<file path="src/rtl/mac_bist_controller.sv">
// rtl/mac_bist_controller.sv - BIST sequencer: applies ROM patterns to a MAC and scores the results
module mac_bist_controller #(
    parameter int NUM_PATTERNS   = 16,
    parameter int START_ADDR     = 1,
    parameter int LAST_ADDR      = 5,
    parameter int A_WIDTH        = 8,
    parameter int W_WIDTH        = 8,
    parameter int P_WIDTH        = 32,
    parameter int MAC_LATENCY    = 2,
    parameter int FAIL_CNT_WIDTH = 8,
    localparam int ADDR_WIDTH    = $clog2(NUM_PATTERNS)
) (
    input  logic                      clk,
    input  logic                      rst,
    input  logic                      start,
    output logic [ADDR_WIDTH-1:0]     rom_addr,
    input  logic [A_WIDTH-1:0]        rom_tp_a,
    input  logic [W_WIDTH-1:0]        rom_tp_w,
    input  logic [P_WIDTH-1:0]        rom_tp_p,
    input  logic [P_WIDTH-1:0]        rom_expected_p,
    output logic [A_WIDTH-1:0]        mac_a,
    output logic [W_WIDTH-1:0]        mac_w,
    output logic [P_WIDTH-1:0]        mac_p,
    output logic                      mac_in_valid,
    input  logic [P_WIDTH-1:0]        mac_result,
    input  logic                      mac_out_valid,
    output logic                      busy,
    output logic                      done,
    output logic                      pass,
    output logic [FAIL_CNT_WIDTH-1:0] fail_count,
    output logic [ADDR_WIDTH-1:0]     first_fail_addr
);

    localparam int WCW = (MAC_LATENCY > 1) ? $clog2(MAC_LATENCY) : 1;

    typedef enum logic [2:0] {IDLE, APPLY, WAIT, CHECK, DONE} state_t;

    state_t                    state, next_state;
    logic [WCW-1:0]            wait_cnt;
    logic [P_WIDTH-1:0]        exp_q;
    logic                      mismatch;
    logic                      is_last;
    logic [FAIL_CNT_WIDTH-1:0] fail_next;

    always_ff @(posedge clk) begin
        if (rst) begin
            state <= IDLE;
        end else begin
            state <= next_state;
        end
    end

    always_comb begin
        next_state = state;
        case (state)
            IDLE, DONE: if (start) next_state = APPLY;
            APPLY:      next_state = WAIT;
            WAIT:       if (wait_cnt == '0) next_state = CHECK;
            CHECK:      next_state = is_last ? DONE : APPLY;
            default:    next_state = IDLE;
        endcase
    end

    // A missing valid counts as a failure just like a wrong value.
    always_comb begin
        mismatch  = !mac_out_valid || (mac_result != exp_q);
        is_last   = (rom_addr == ADDR_WIDTH'(LAST_ADDR));
        fail_next = fail_count;
        if (mismatch && !(&fail_count)) begin
            fail_next = fail_count + 1'b1;
        end
    end

    always_ff @(posedge clk) begin
        if (rst) begin
            rom_addr        <= '0;
            mac_a           <= '0;
            mac_w           <= '0;
            mac_p           <= '0;
            mac_in_valid    <= 1'b0;
            busy            <= 1'b0;
            done            <= 1'b0;
            pass            <= 1'b0;
            fail_count      <= '0;
            first_fail_addr <= '0;
            wait_cnt        <= '0;
            exp_q           <= '0;
        end else begin
            case (state)
                IDLE, DONE: begin
                    if (start) begin
                        rom_addr        <= ADDR_WIDTH'(START_ADDR);
                        fail_count      <= '0;
                        first_fail_addr <= '0;
                        done            <= 1'b0;
                        pass            <= 1'b0;
                        busy            <= 1'b1;
                    end
                end
                APPLY: begin
                    mac_a        <= rom_tp_a;
                    mac_w        <= rom_tp_w;
                    mac_p        <= rom_tp_p;
                    exp_q        <= rom_expected_p;
                    mac_in_valid <= 1'b1;
                    wait_cnt     <= WCW'(MAC_LATENCY - 1);
                end
                WAIT: begin
                    mac_in_valid <= 1'b0;
                    if (wait_cnt != '0) begin
                        wait_cnt <= wait_cnt - 1'b1;
                    end
                end
                CHECK: begin
                    fail_count <= fail_next;
                    if (mismatch && fail_count == '0) begin
                        first_fail_addr <= rom_addr;
                    end
                    if (is_last) begin
                        busy <= 1'b0;
                        done <= 1'b1;
                        pass <= (fail_next == '0);
                    end else begin
                        rom_addr <= rom_addr + 1'b1;
                    end
                end
                default: ;
            endcase
        end
    end

endmodule

</file>
<file path="config.mk">
export PLATFORM = ihp-sg13g2
export DESIGN_NAME = mac_bist_controller
export DESIGN_NICKNAME = d
export VERILOG_FILES = /design/src/rtl/mac_bist_controller.sv
export SDC_FILE = /design/constraint.sdc
export NUM_CORES = 1
export LEC_CHECK = 0
export ABC_AREA = 1
export BUFFER_PORTS_ARGS = -buffer_cell sg13g2_buf_2
export CORE_ASPECT_RATIO = 1.75
export CORE_MARGIN = 20
export CORE_UTILIZATION = 48
export CTS_CLUSTER_SIZE = 6
export DETAILED_ROUTE_END_ITERATION = 10
export PLACE_DENSITY = 0.77
export SETUP_SLACK_MARGIN = 0.1
export SYNTH_ARGS = -nofsm -noshare
export SYNTH_HDL_FRONTEND = slang
export SYNTH_SLANG_ARGS = --single-unit
</file>
<file path="constraint.sdc">
create_clock -name clk -period 1.14 [get_ports clk]
set_input_delay 0 -clock clk [delete_from_list [all_inputs] [get_ports clk]]
set_output_delay 0 -clock clk [all_outputs]
set_load 0.01 [all_outputs]
</file>
# Word-level counts from Yosys, hierarchy flattened
# Cells that the tools add are included.
# totals
inputBits	116
elab_cells	68
reg_bits	104
out_inout_bits	68
# classes
n_reduce_logical	17
n_mux	24
eq_ne	11
add_sub_neg	3
# op_table
operator	count
32-bit != test	1
8-bit zero test	2
4-bit two-way mux	4
8-bit two-way mux	2
4-bit case mux with 2 select lines	2
8-bit case mux with 2 select lines	1
3-bit case mux with 4 select lines	1
2-bit != test (second input constant)	5
1-bit case mux with 2 select lines	5
3-bit two-way mux	3
3-bit AND reduction	3
8-bit by 1-bit adder with 8-bit output (second input constant)	1
8-bit AND reduction	1
3-bit by 2-bit == test with 1-bit output (second input constant)	2
1-bit two-way mux	6
4-bit by 1-bit adder with 4-bit output (second input constant)	1
4-bit by 3-bit == test with 1-bit output (second input constant)	1
2-bit AND reduction	2
2-bit nonzero test	2
3-bit by 1-bit == test with 1-bit output (second input constant)	1
3-bit == test (second input constant)	1
3-bit zero test	1
1-bit logical AND	2
1-bit zero test	2
other kinds (3)	3

# Longest topological paths before layout
# Gate-level depths: netlist of run 1.
# logic_depth
word_depth	7
mapped_depth	16
mapped_depth_nobuf	15

# Least setup slack after synthesis of run 1
# Ideal clock, no wire load.
# synth_path
path_type	register -> register
startpoint	register exp_q[15]
endpoint	register pass
n_path_buf	1
t_arrival_ps	1085
synth_period_minus_slack_ps	1210
path_stages_with_launch	15
setup_slack_ps	-70
path_cell_list	dfrbpq_1 -> xnor2_1 -> nand2_2 -> nor2_2 -> nand2_2 -> nor2_2 -> nand3_1 -> buf_4 -> nand2_2 -> xnor2_1 -> nor2b_1 -> nand2_2 -> nor2_2 -> nand2_2 -> a21oi_2
# synth_via
elab_chain_cells	7
# synth_lines
item	line	rtl
from (decl)	40	logic [P_WIDTH-1:0] exp_q;
from (signal assigned)	104	exp_q <= rom_expected_p;
32-bit != test	66	mismatch = !mac_out_valid || (mac_result != exp_q);
1-bit logical OR	66	
1-bit logical AND	69	if (mismatch && !(&fail_count)) begin
8-bit two-way mux	69	
8-bit zero test	122	pass <= (fail_next == '0);
1-bit two-way mux	119	if (is_last) begin
1-bit case mux with 2 select lines	89	case (state)
to (signal assigned)	122	
to (decl)	29	output logic pass,
# Every way passes these cells. The select of a mux whose other input is x is not followed.
# A chain may end at the register's enable or synchronous reset.

# Final worst setup path of run 1
# layout_path
startpoint	register exp_q[20]
endpoint	register fail_count[0]
# layout_via
elab_chain_cells	5
# layout_lines
item	line	rtl
32-bit != test	66	
1-bit logical OR	66	
1-bit logical AND	69	
8-bit two-way mux	69	
8-bit case mux with 2 select lines	89	
to (signal assigned)	115	fail_count <= fail_next;
to (decl)	30	output logic [FAIL_CNT_WIDTH-1:0] fail_count,
# Every way passes these cells.

==> results of run 1 <==
-- logic make-up after synthesis --
family | synth area share (%)
xor+xnor | 2.21
flops | 51.3
simple gates | 18.5
buf+inv | 9.59
compound gates | 18.3
other cells | 0.0737
-- final cells by class --
| cell class | instances | area, µm² |
|---|---|---|
| inverter | 121 | 722 |
| clock inverter | 9 | 49.0 |
| multi-input combinational | 421 | 4010 |
| fill | 580 | 2460 |
| sequential | 103 | 5060 |
| timing repair buffer | 490 | 6160 |
| clock buffer | 23 | 793 |
| tie | 103 | 748 |
-- cell usage after synthesis (all sizes together) --
master  count  area share (%)
nand2b      5            0.52
nor2       76             6.5
nand2      69             5.7
nor4        4            0.44
o21ai      92             8.5
nand3      15             1.4
tiehi       1           0.074
xnor2      14             2.1
dfrbpq    103              51
nor2b      18             1.8
a21oi     101             9.4
or2         2            0.18
nand4       5            0.55
and2        2            0.18
inv       121             7.2
buf        31             2.4
nor3       13             1.3
a22oi       4            0.44
xor2        1            0.15
-- routing by layer --
metal,vias up,GRT usage [%],wire (µm)
Metal3,584,15.1,12400
Metal4,9,1.73,5250
Metal2,3370,34.5,19100
Metal5,-,0,53
Metal1,3327,-,-
-- power groups by stage --
stage               Combinational [mW]  Clock, mW  Sequential, mW
floorplan                         1.03          0            6.01
finish                            3.98       3.34            5.99
global placement                  2.14          0            5.96
detailed placement                2.18          0            5.98
CTS                               3.16       3.34            5.93
global route                      4.21       3.51            6.02
-- final timing paths --
check               from       endpoint  slack (ns)  depth (start not counted)
min reg2reg     mac_p[7]       mac_p[7]        0.29                          2
max reg2reg    exp_q[20]  fail_count[0]       -0.39                         15
max            exp_q[20]  fail_count[0]       -0.39                         15
min          rom_tp_p[8]       mac_p[8]        0.27                          4
-- per-stage QoR --
stage	std cells	instance area (µm²)	total power, mW	setup TNS (ns)	setup slack (ns)
floorplan	779	10600	7.04	-0.0916	-0.0503
global placement	1105	13400	8.09	-3.01	-0.340
detailed placement	1105	13400	8.16	-3.39	-0.370
CTS	1248	16700	12.4	-2.84	-0.296
global route	1270	17500	13.7	-7.76	-0.489
finish	1270	17500	13.3	-4.12	-0.395
-- repair_timing --
action                                  4_1_cts  5_1_grt
gates resized for setup                      89       81
hold buffers                                 82        0
setup buffers                                29       22
hold endpoints to repair                     84        0
endpoints found under the setup margin       64      100
cloned                                        0        0
pin swaps                                    52       72
-- placed cells by master (no fill, tap or decap), types with 6 or more instances in the layout --
master / Yosys / routed
a21oi_1: 99 / 90
a21oi_2: 2 / 11
buf_1: 29 / 161
buf_16: 0 / 47
buf_2: 1 / 200
buf_8: 0 / 18
dfrbpq_1: 103 / 93
dfrbpq_2: 0 / 10
dlygate4sd3_1: 0 / 82
inv_1: 101 / 103
inv_2: 16 / 23
nand2_1: 53 / 41
nand2_2: 16 / 28
nand3_1: 15 / 15
nor2_1: 53 / 42
nor2_2: 23 / 34
nor2b_1: 13 / 13
nor3_1: 12 / 7
nor3_2: 1 / 6
o21ai_1: 92 / 92
tiehi: 1 / 103
xnor2_1: 14 / 14
-- flip-flops by register name, summed over array words and instances, names as in the netlist, 3 cells and up --
register,flops
first_fail_addr,4
fail_count,8
rom_addr,4
mac_a,8
mac_w,8
exp_q,32
mac_p,32
state,3
-- worst reg2reg max path, delay by kind of cell, from the launching register on --
family	cells	stage delay, ns
AOI/OAI and AO/OA	2	0.14
xor gates and xnor gates	1	0.11
DFF	1	0.18
and+or+nand+nor	7	0.55
buffers and inverters	5	0.43
==> results.py, run 1 <==
metrics = {
    "status": {
        "violations": "fanout limit, setup timing",
        "status": "finished with violations",
    },
    "floorplanning": {
        "dieArea_mm2": 0.0340,
        "nWellTaps": 0,
        "rows": 49,
        "die_x_um": 148,
        "start_util_pct": 49.2,
        "ios": 184,
        "core_region_area_mm2": 0.0200,
        "die-height_um": 229,
    },
    "route": {
        "wire_per_inst_um": 29.0,
        "vias": 7290,
        "wl_um": 36800,
        "drt_iter0_markers": 679,
        "drtAntennaViolNets": 0,
        "first_pass_iters": 5,
        "drc": 0,
        "via_per_inst": 5.74,
    },
    "cells_and_area": {
        "drive_above_1_share_pct": 30.9,
        "layout-area-overhead-vs-synth_pct": 78.3,
        "fin_util_pct": 87.7,
        "antenna_cells": 0,
        "nets": 1373,
    },
    "worst_setup_path": {
        "required_ns": 1.31,
        "worst-setup-path-type": "flip-flop to flip-flop",
        "crit_fanout": 4,
        "cp-start-kind": "flip-flop",
        "cp.arrival_ns": 1.71,
        "crit_family": "simple AND/OR/NAND/NOR gates",
        "crit_path_cell_trace": "inv_2 -> nand2_1 -> o21ai_1 -> nor2_1 -> nand2_2 -> nor2b_1 -> nand3_1 -> buf_4 -> buf_8 -> nand2_2 -> xnor2_1 -> buf_1 -> buf_2 -> nand2_2 -> a21oi_2",
        "crit_buf_inv": 5,
        "cpMaxStageDelayCell": "dfrbpq_1",
        "critPathCaptureType": "flip-flop",
        "cpPeakStageDelay_ns": 0.18,
        "cp_common_cell": "nand2_2",
    },
    "placement": {
        "place.gp.congestion": 0.580,
        "portBuffers": 183,
        "hpwl_um": 20900,
    },
    "pwr": {
        "switching_share_pct": 23.9,
        "switchingPower_mw": 3.18,
        "p_seq_share_pct": 45.0,
        "p_clk_share_pct": 25.1,
        "power_leakage_nw": 356,
        "vdd_drop_max_uv": 9410,
        "comb_power_share_pct": 29.9,
        "p_per_area_mw_per_mm2": 759,
        "internal_power_mw": 10.1,
    },
    "clock_network": {
        "clk_latency_ns": 0.30,
        "cts_made_buffers": 17,
        "cts.sinks": 103,
        "clockBufferDepth": 2,
        "cts_tree": "done",
        "cts_root_buf": "buf_8",
        "clk_pin_slew_ns": 0.03,
        "cts_htree_levels": 4,
    },
    "sta": {
        "whs_ns": 0.273,
        "drv_fanout": 1,
        "fin_ws_ns": -0.395,
        "rsz0062_at_grt": "true",
        "finalHoldViolCount": 0,
        "period_needed_ns": 1.53,
        "min_period_over_period_pct": 135,
        "max_freq_mhz": 652,
        "worstMarginPinSlew_ns": 0.219,
        "final_max_slew_viol_count": 0,
        "setup_viol": 25,
        "fin_skew_ns": 0.00526,
        "slew_headroom_pct": 91.3,
    },
    "yosys": {
        "netlist_area_mm2": 0.00984,
        "ys_seq_area_share_pct": 51.3,
        "synth_cells": 677,
        "yosys_register_bits": 103,
        "synth_warnings": 1,
        "synth_cell_types": 29,
        "syn_area_per_cell_um2": 14.5,
    },
    "global_routing": {
        "antenna_found_initial": 0,
        "grt_pass1_vias": 6312,
        "grtUsageTotal_pct": 12.2,
        "grt_pass1_wl_um": 44800,
        "grt.overflow.total": 0,
        "grt_max_degree": 17,
    },
    "flow_run": {
        "cap_viol_max_count": 0,
    },
    "min_path": {
        "hold_path_class": "primary input to flip-flop",
    },
}
(Power assumes the default switching activity.)
==> run 2, diff against run 1 <==
--- a/config.mk
+++ b/config.mk
@@ -6,13 +6,13 @@
 export NUM_CORES = 1
 export LEC_CHECK = 0
 export ABC_AREA = 1
-export BUFFER_PORTS_ARGS = -buffer_cell sg13g2_buf_2
 export CORE_ASPECT_RATIO = 1.75
 export CORE_MARGIN = 20
-export CORE_UTILIZATION = 48
+export CORE_UTILIZATION = 56
 export CTS_CLUSTER_SIZE = 6
 export DETAILED_ROUTE_END_ITERATION = 10
-export PLACE_DENSITY = 0.77
+export DONT_BUFFER_PORTS = 1
+export PLACE_DENSITY = 0.76
 export SETUP_SLACK_MARGIN = 0.1
 export SYNTH_ARGS = -nofsm -noshare
 export SYNTH_HDL_FRONTEND = slang
==> results.py, run 2 (synthesis gave the netlist of run 1 again) <==
metrics = {
    "status": {
        "status": "finished with violations",
        "violations": "hold timing, fanout limit, setup timing",
    },
    "global_routing": {
        "grt_max_degree": 17,
        "grt_pass1_vias": 5608,
        "grt_pass1_wl_um": 41800,
        "antenna_found_initial": 0,
        "grt.overflow.total": 0,
        "grtUsageTotal_pct": 12.9,
    },
    "worst_setup_path": {
        "required_ns": 1.32,
        "critPathCaptureType": "flip-flop",
        "ff2ff_setup_slack_ns": -0.40,
        "cp.arrival_ns": 1.72,
        "crit_path_cell_trace": "inv_1 -> o21ai_1 -> nor2_1 -> nand2_1 -> nor2b_1 -> nand3_1 -> buf_2 -> nand4_1 -> buf_1 -> nand2_1 -> nand2_2 -> nor2_2 -> nand2_2 -> a21oi_2",
        "rr_startpoint": "exp_q[25]",
        "crit_fanout": 4,
        "cpPeakStageDelay_ns": 0.20,
        "worstSetupEndpoint": "pass",
        "crit_family": "simple AND/OR/NAND/NOR gates",
        "cp.depth": 14,
        "r2r-end": "pass",
        "crit_start": "exp_q[25]",
        "worst-setup-path-type": "flip-flop to flip-flop",
        "cp-start-kind": "flip-flop",
        "cpMaxStageDelayCell": "dfrbpq_2",
        "crit_buf_inv": 3,
        "rr_worst_depth": 14,
    },
    "route": {
        "wl_metal3_um": 11000,
        "wl_metal2_um": 16200,
        "drt_iter0_markers": 665,
        "via_per_inst": 5.99,
        "drtAntennaViolNets": 0,
        "metal4_length_um": 4060,
        "first_pass_iters": 5,
        "drc": 0,
        "vias": 6340,
        "wire_per_inst_um": 29.6,
        "wl_um": 31300,
    },
    "floorplanning": {
        "ios": 184,
        "nWellTaps": 0,
        "die-height_um": 215,
        "die_x_um": 140,
        "core_region_area_mm2": 0.0170,
        "start_util_pct": 57.9,
        "rows": 45,
        "dieArea_mm2": 0.0302,
    },
    "clock_network": {
        "cts_htree_levels": 4,
        "cts_tree": "done",
        "clockBufferDepth": 2,
        "cts.sinks": 103,
        "cts_root_buf": "buf_8",
        "clk_pin_slew_ns": 0.03,
        "hold_buffers": 81,
        "cts_made_buffers": 17,
        "clk_latency_ns": 0.30,
    },
    "sta": {
        "slew_headroom_pct": 89.8,
        "fin_skew_ns": 0.00464,
        "max_freq_mhz": 649,
        "worstMarginPinSlew_ns": 0.256,
        "drv_fanout": 1,
        "period_needed_ns": 1.54,
        "fin_ws_ns": -0.401,
        "fin_setup_tns_ns": -3.87,
        "min_period_over_period_pct": 135,
        "finalHoldViolCount": 22,
        "whs_ns": -0.247,
        "setup_viol": 17,
        "rsz0062_at_grt": "true",
        "final_max_slew_viol_count": 0,
    },
    "cells_and_area": {
        "layout-area-overhead-vs-synth_pct": 51.9,
        "antenna_cells": 0,
        "layout_commonest_cell": "buf_1",
        "nets": 1162,
        "top_regs": "exp_q x32, mac_p x32",
        "layout_common_cells": "155 x buf_1, 103 x inv_1, 103 x tiehi",
        "drive_above_1_share_pct": 18.5,
        "layoutNonFillerInstCount": 1059,
        "fill_cells": 483,
    },
    "flow_run": {
        "cap_viol_max_count": 0,
    },
    "placement": {
        "dp_cells": 907,
        "place.gp.congestion": 0.584,
        "hpwl_um": 19700,
        "portBuffers": 0,
    },
    "pwr": {
        "power.total_mw": 12.1,
        "p_per_area_mw_per_mm2": 811,
        "vdd_drop_max_uv": 10500,
        "power_leakage_nw": 284,
    },
    "min_path": {
        "hold_path_class": "primary input to flip-flop",
    },
}
-- run 2: how the worst min path moves through the flow --
| stage | from | end | depth (start not counted) |
|---|---|---|---|
| 5_1_grt | rst | done | 1 |
| 3_3_place_gp | rst | mac_in_valid | 1 |
| 2_1_floorplan | rom_expected_p[30] | exp_q[30] | 2 |
| 3_5_place_dp | rst | pass | 1 |
| 6_report | rst | done | 1 |
| 4_1_cts | rst | mac_in_valid | 1 |
-- run 2: final cells by class --
cell class | instances | area (µm²) | share of cell area, %
Timing Repair Buffer | 279 | 3520 | 23.5
Clock inverter | 9 | 49.0 | 0.328
Inverter | 121 | 733 | 4.90
Multi-Input combinational cell | 421 | 4050 | 27.1
Clock buffer | 23 | 793 | 5.30
Sequential cell | 103 | 5060 | 33.9
Tie cell | 103 | 748 | 5.00
-- run 2: repair_timing --
item	in CTS	in global routing
gates resized for setup	35	102
pin swaps	38	56
setup buffers	20	19
setup endpoints to repair	52	71
hold endpoints to repair	102	22
-- run 2: per-layer routing --
layer / vias up / GRT usage, % / share of wire, %
Metal3: 520 / 15.3 / 35
Metal1: 2907 / - / -
Metal4: 8 / 2.64 / 13
Metal5: - / 0 / 0.093
Metal2: 2905 / 36.8 / 52
-- run 2: through the flow --
step	util, %	setup WS, ns	area [µm²]	hold slack (ns)
after CTS	82.7	-0.329	14100	-0.257
final	88.0	-0.401	15000	-0.247
after detailed placement	68.4	-0.339	11600	0.0614
after global routing	88.0	-0.500	15000	-0.266
after global placement	68.4	-0.282	11600	0.0611
after floorplan	-	-0.0503	10600	0.140
-- run 2: report_power, final --
group	switching (mW)	internal, mW
Combinational	1.32	1.38
Sequential	0.390	5.73
Clock	1.12	2.18
Total	2.83	9.29
==> run 3, diff against run 2 <==
--- a/config.mk
+++ b/config.mk
@@ -7,12 +7,14 @@
 export LEC_CHECK = 0
 export ABC_AREA = 1
 export CORE_ASPECT_RATIO = 1.75
-export CORE_MARGIN = 20
+export CORE_MARGIN = 35
 export CORE_UTILIZATION = 56
+export CTS_CLUSTER_DIAMETER = 50
 export CTS_CLUSTER_SIZE = 6
 export DETAILED_ROUTE_END_ITERATION = 10
 export DONT_BUFFER_PORTS = 1
 export PLACE_DENSITY = 0.76
+export RECOVER_POWER = 100
 export SETUP_SLACK_MARGIN = 0.1
 export SYNTH_ARGS = -nofsm -noshare
 export SYNTH_HDL_FRONTEND = slang
==> results.py, run 3 (synthesis gave the netlist of run 1 again) <==
metrics = {
    "status": {
        "status": "finished with violations",
        "violations": "hold timing, fanout limit, setup timing",
    },
    "cells_and_area": {
        "nets": 1184,
        "layout_commonest_cell": "buf_1",
        "layout-area-overhead-vs-synth_pct": 59.6,
        "antenna_cells": 0,
        "layout_common_cells": "158 x buf_1, 106 x inv_1, 103 x tiehi",
        "drive_above_1_share_pct": 19.9,
        "fin_util_pct": 92.5,
        "fin_area_mm2": 0.0157,
        "top_regs": "exp_q x32, mac_p x32",
        "layoutNonFillerInstCount": 1075,
    },
    "sta": {
        "finalHoldViolCount": 22,
        "slew_headroom_pct": 88.7,
        "period_needed_ns": 1.63,
        "setup_viol": 95,
        "fin_setup_tns_ns": -10.60,
        "final_max_slew_viol_count": 0,
        "fin_skew_ns": 0.00628,
        "worstMarginPinSlew_ns": 0.284,
        "fin_ws_ns": -0.493,
        "min_period_over_period_pct": 143,
        "drv_fanout": 1,
        "max_freq_mhz": 612,
        "rsz0062_at_grt": "true",
        "whs_ns": -0.249,
    },
    "placement": {
        "place.gp.congestion": 0.607,
        "hpwl_um": 23300,
        "dpl-instance-area_mm2": 0.0118,
        "dp_cells": 928,
        "preCtsSetupSlack_ns": -0.331,
        "portBuffers": 0,
    },
    "clock_network": {
        "hold_buffers": 81,
        "clockBufferDepth": 2,
        "cts_made_buffers": 17,
        "cts_htree_levels": 4,
        "clk_latency_ns": 0.30,
        "cts_root_buf": "buf_8",
        "clk_pin_slew_ns": 0.03,
        "cts.sinks": 103,
        "cts_tree": "done",
    },
    "worst_setup_path": {
        "cp-start-kind": "flip-flop",
        "worst-setup-path-type": "flip-flop to flip-flop",
        "cp_common_cell": "nand2_1",
        "cpMaxStageDelayCell": "nor4_1",
        "critPathCaptureType": "flip-flop",
        "cpPeakStageDelay_ns": 0.26,
        "rr_worst_depth": 14,
        "crit_path_cell_trace": "inv_1 -> nor2_2 -> buf_1 -> nor4_1 -> nand2_1 -> nor2_1 -> nand3_1 -> nand2_1 -> nand2_1 -> a21oi_1 -> nand2_2 -> nor2_2 -> nand2_2 -> a21oi_2",
        "cp.arrival_ns": 1.82,
        "crit_fanout": 2,
        "required_ns": 1.32,
    },
    "route": {
        "drc": 0,
        "via_per_inst": 6.54,
        "wire_per_inst_um": 39.1,
        "drtAntennaViolNets": 0,
        "first_pass_iters": 5,
        "drt_iter0_markers": 739,
        "wl_um": 42000,
        "vias": 7030,
    },
    "global_routing": {
        "grt.overflow.total": 0,
        "gr-usage-metal2_pct": 27.3,
        "gr-usage-metal3_pct": 15.1,
        "grtUsagemetal4_pct": 2.30,
        "grt_max_degree": 17,
        "grtUsageTotal_pct": 10.8,
        "grt_pass1_wl_um": 48700,
        "grt-busiest-layer": "Metal2",
        "grt_pass1_vias": 5929,
        "antenna_found_initial": 0,
    },
    "min_path": {
        "hold_path_class": "primary input to flip-flop",
        "hold_path_depth": 1,
    },
    "flow_run": {
        "cap_viol_max_count": 0,
    },
    "pwr": {
        "p_per_area_mw_per_mm2": 828,
        "power.total_mw": 13.0,
        "vdd_drop_max_uv": 11400,
        "power_leakage_nw": 269,
    },
    "floorplanning": {
        "die-height_um": 245,
        "core_region_area_mm2": 0.0170,
        "die_x_um": 170,
        "dieArea_mm2": 0.0418,
        "start_util_pct": 57.9,
        "rows": 45,
        "nWellTaps": 0,
        "ios": 184,
    },
}
run 3: cell types whose count changed in the layout (fill, tap and decap cells not counted), sizes merged:
cell,before,now
buf,221,237
run 3: final cells by class:
| cell class | instances | area, µm² |
|---|---|---|
| sequential | 103 | 5060 |
| inverter | 121 | 720 |
| multi-input combinational | 421 | 4100 |
| clock inverter | 9 | 49.0 |
| timing repair buffer | 301 | 4280 |
| clock buffer | 17 | 749 |
| tie | 103 | 748 |
| fill | 354 | 1270 |
run 3: report_power, final:
group | internal, mW | total [mW] | switching [mW]
Combinational | 1.84 | 3.50 | 1.67
Sequential | 5.73 | 6.19 | 0.459
Clock | 2.13 | 3.31 | 1.18
Total | 9.69 | 13.0 | 3.31
run 3: metal layers:
layer	routed length [µm]	share of wire (%)
Metal2	19500	46
Metal3	15800	38
Metal4	6650	16
Metal5	87	0.21
run 3: worst paths after layout:
check	slack, ns	end	from
max	-0.49	pass	exp_q[19]
min	-0.25	pass	rst
max reg2reg	-0.49	pass	exp_q[19]
min reg2reg	0.31	rom_addr[3]	rom_addr[3]
run 3: repair_timing:
item / CTS / global route
resized for setup: 57 / 115
endpoints found under the hold margin: 102 / 22
pin swaps: 36 / 55
endpoints found under the setup margin: 78 / 83
setup buffers: 13 / 27
run 3: worst max-delay path, delay by kind of cell (launching register included):
family | cells | cell delay, ns
AOI/OAI and AO/OA | 2 | 0.16
DFF | 1 | 0.18
and+or+nand+nor | 10 | 1.04
buffers and inverters | 2 | 0.14
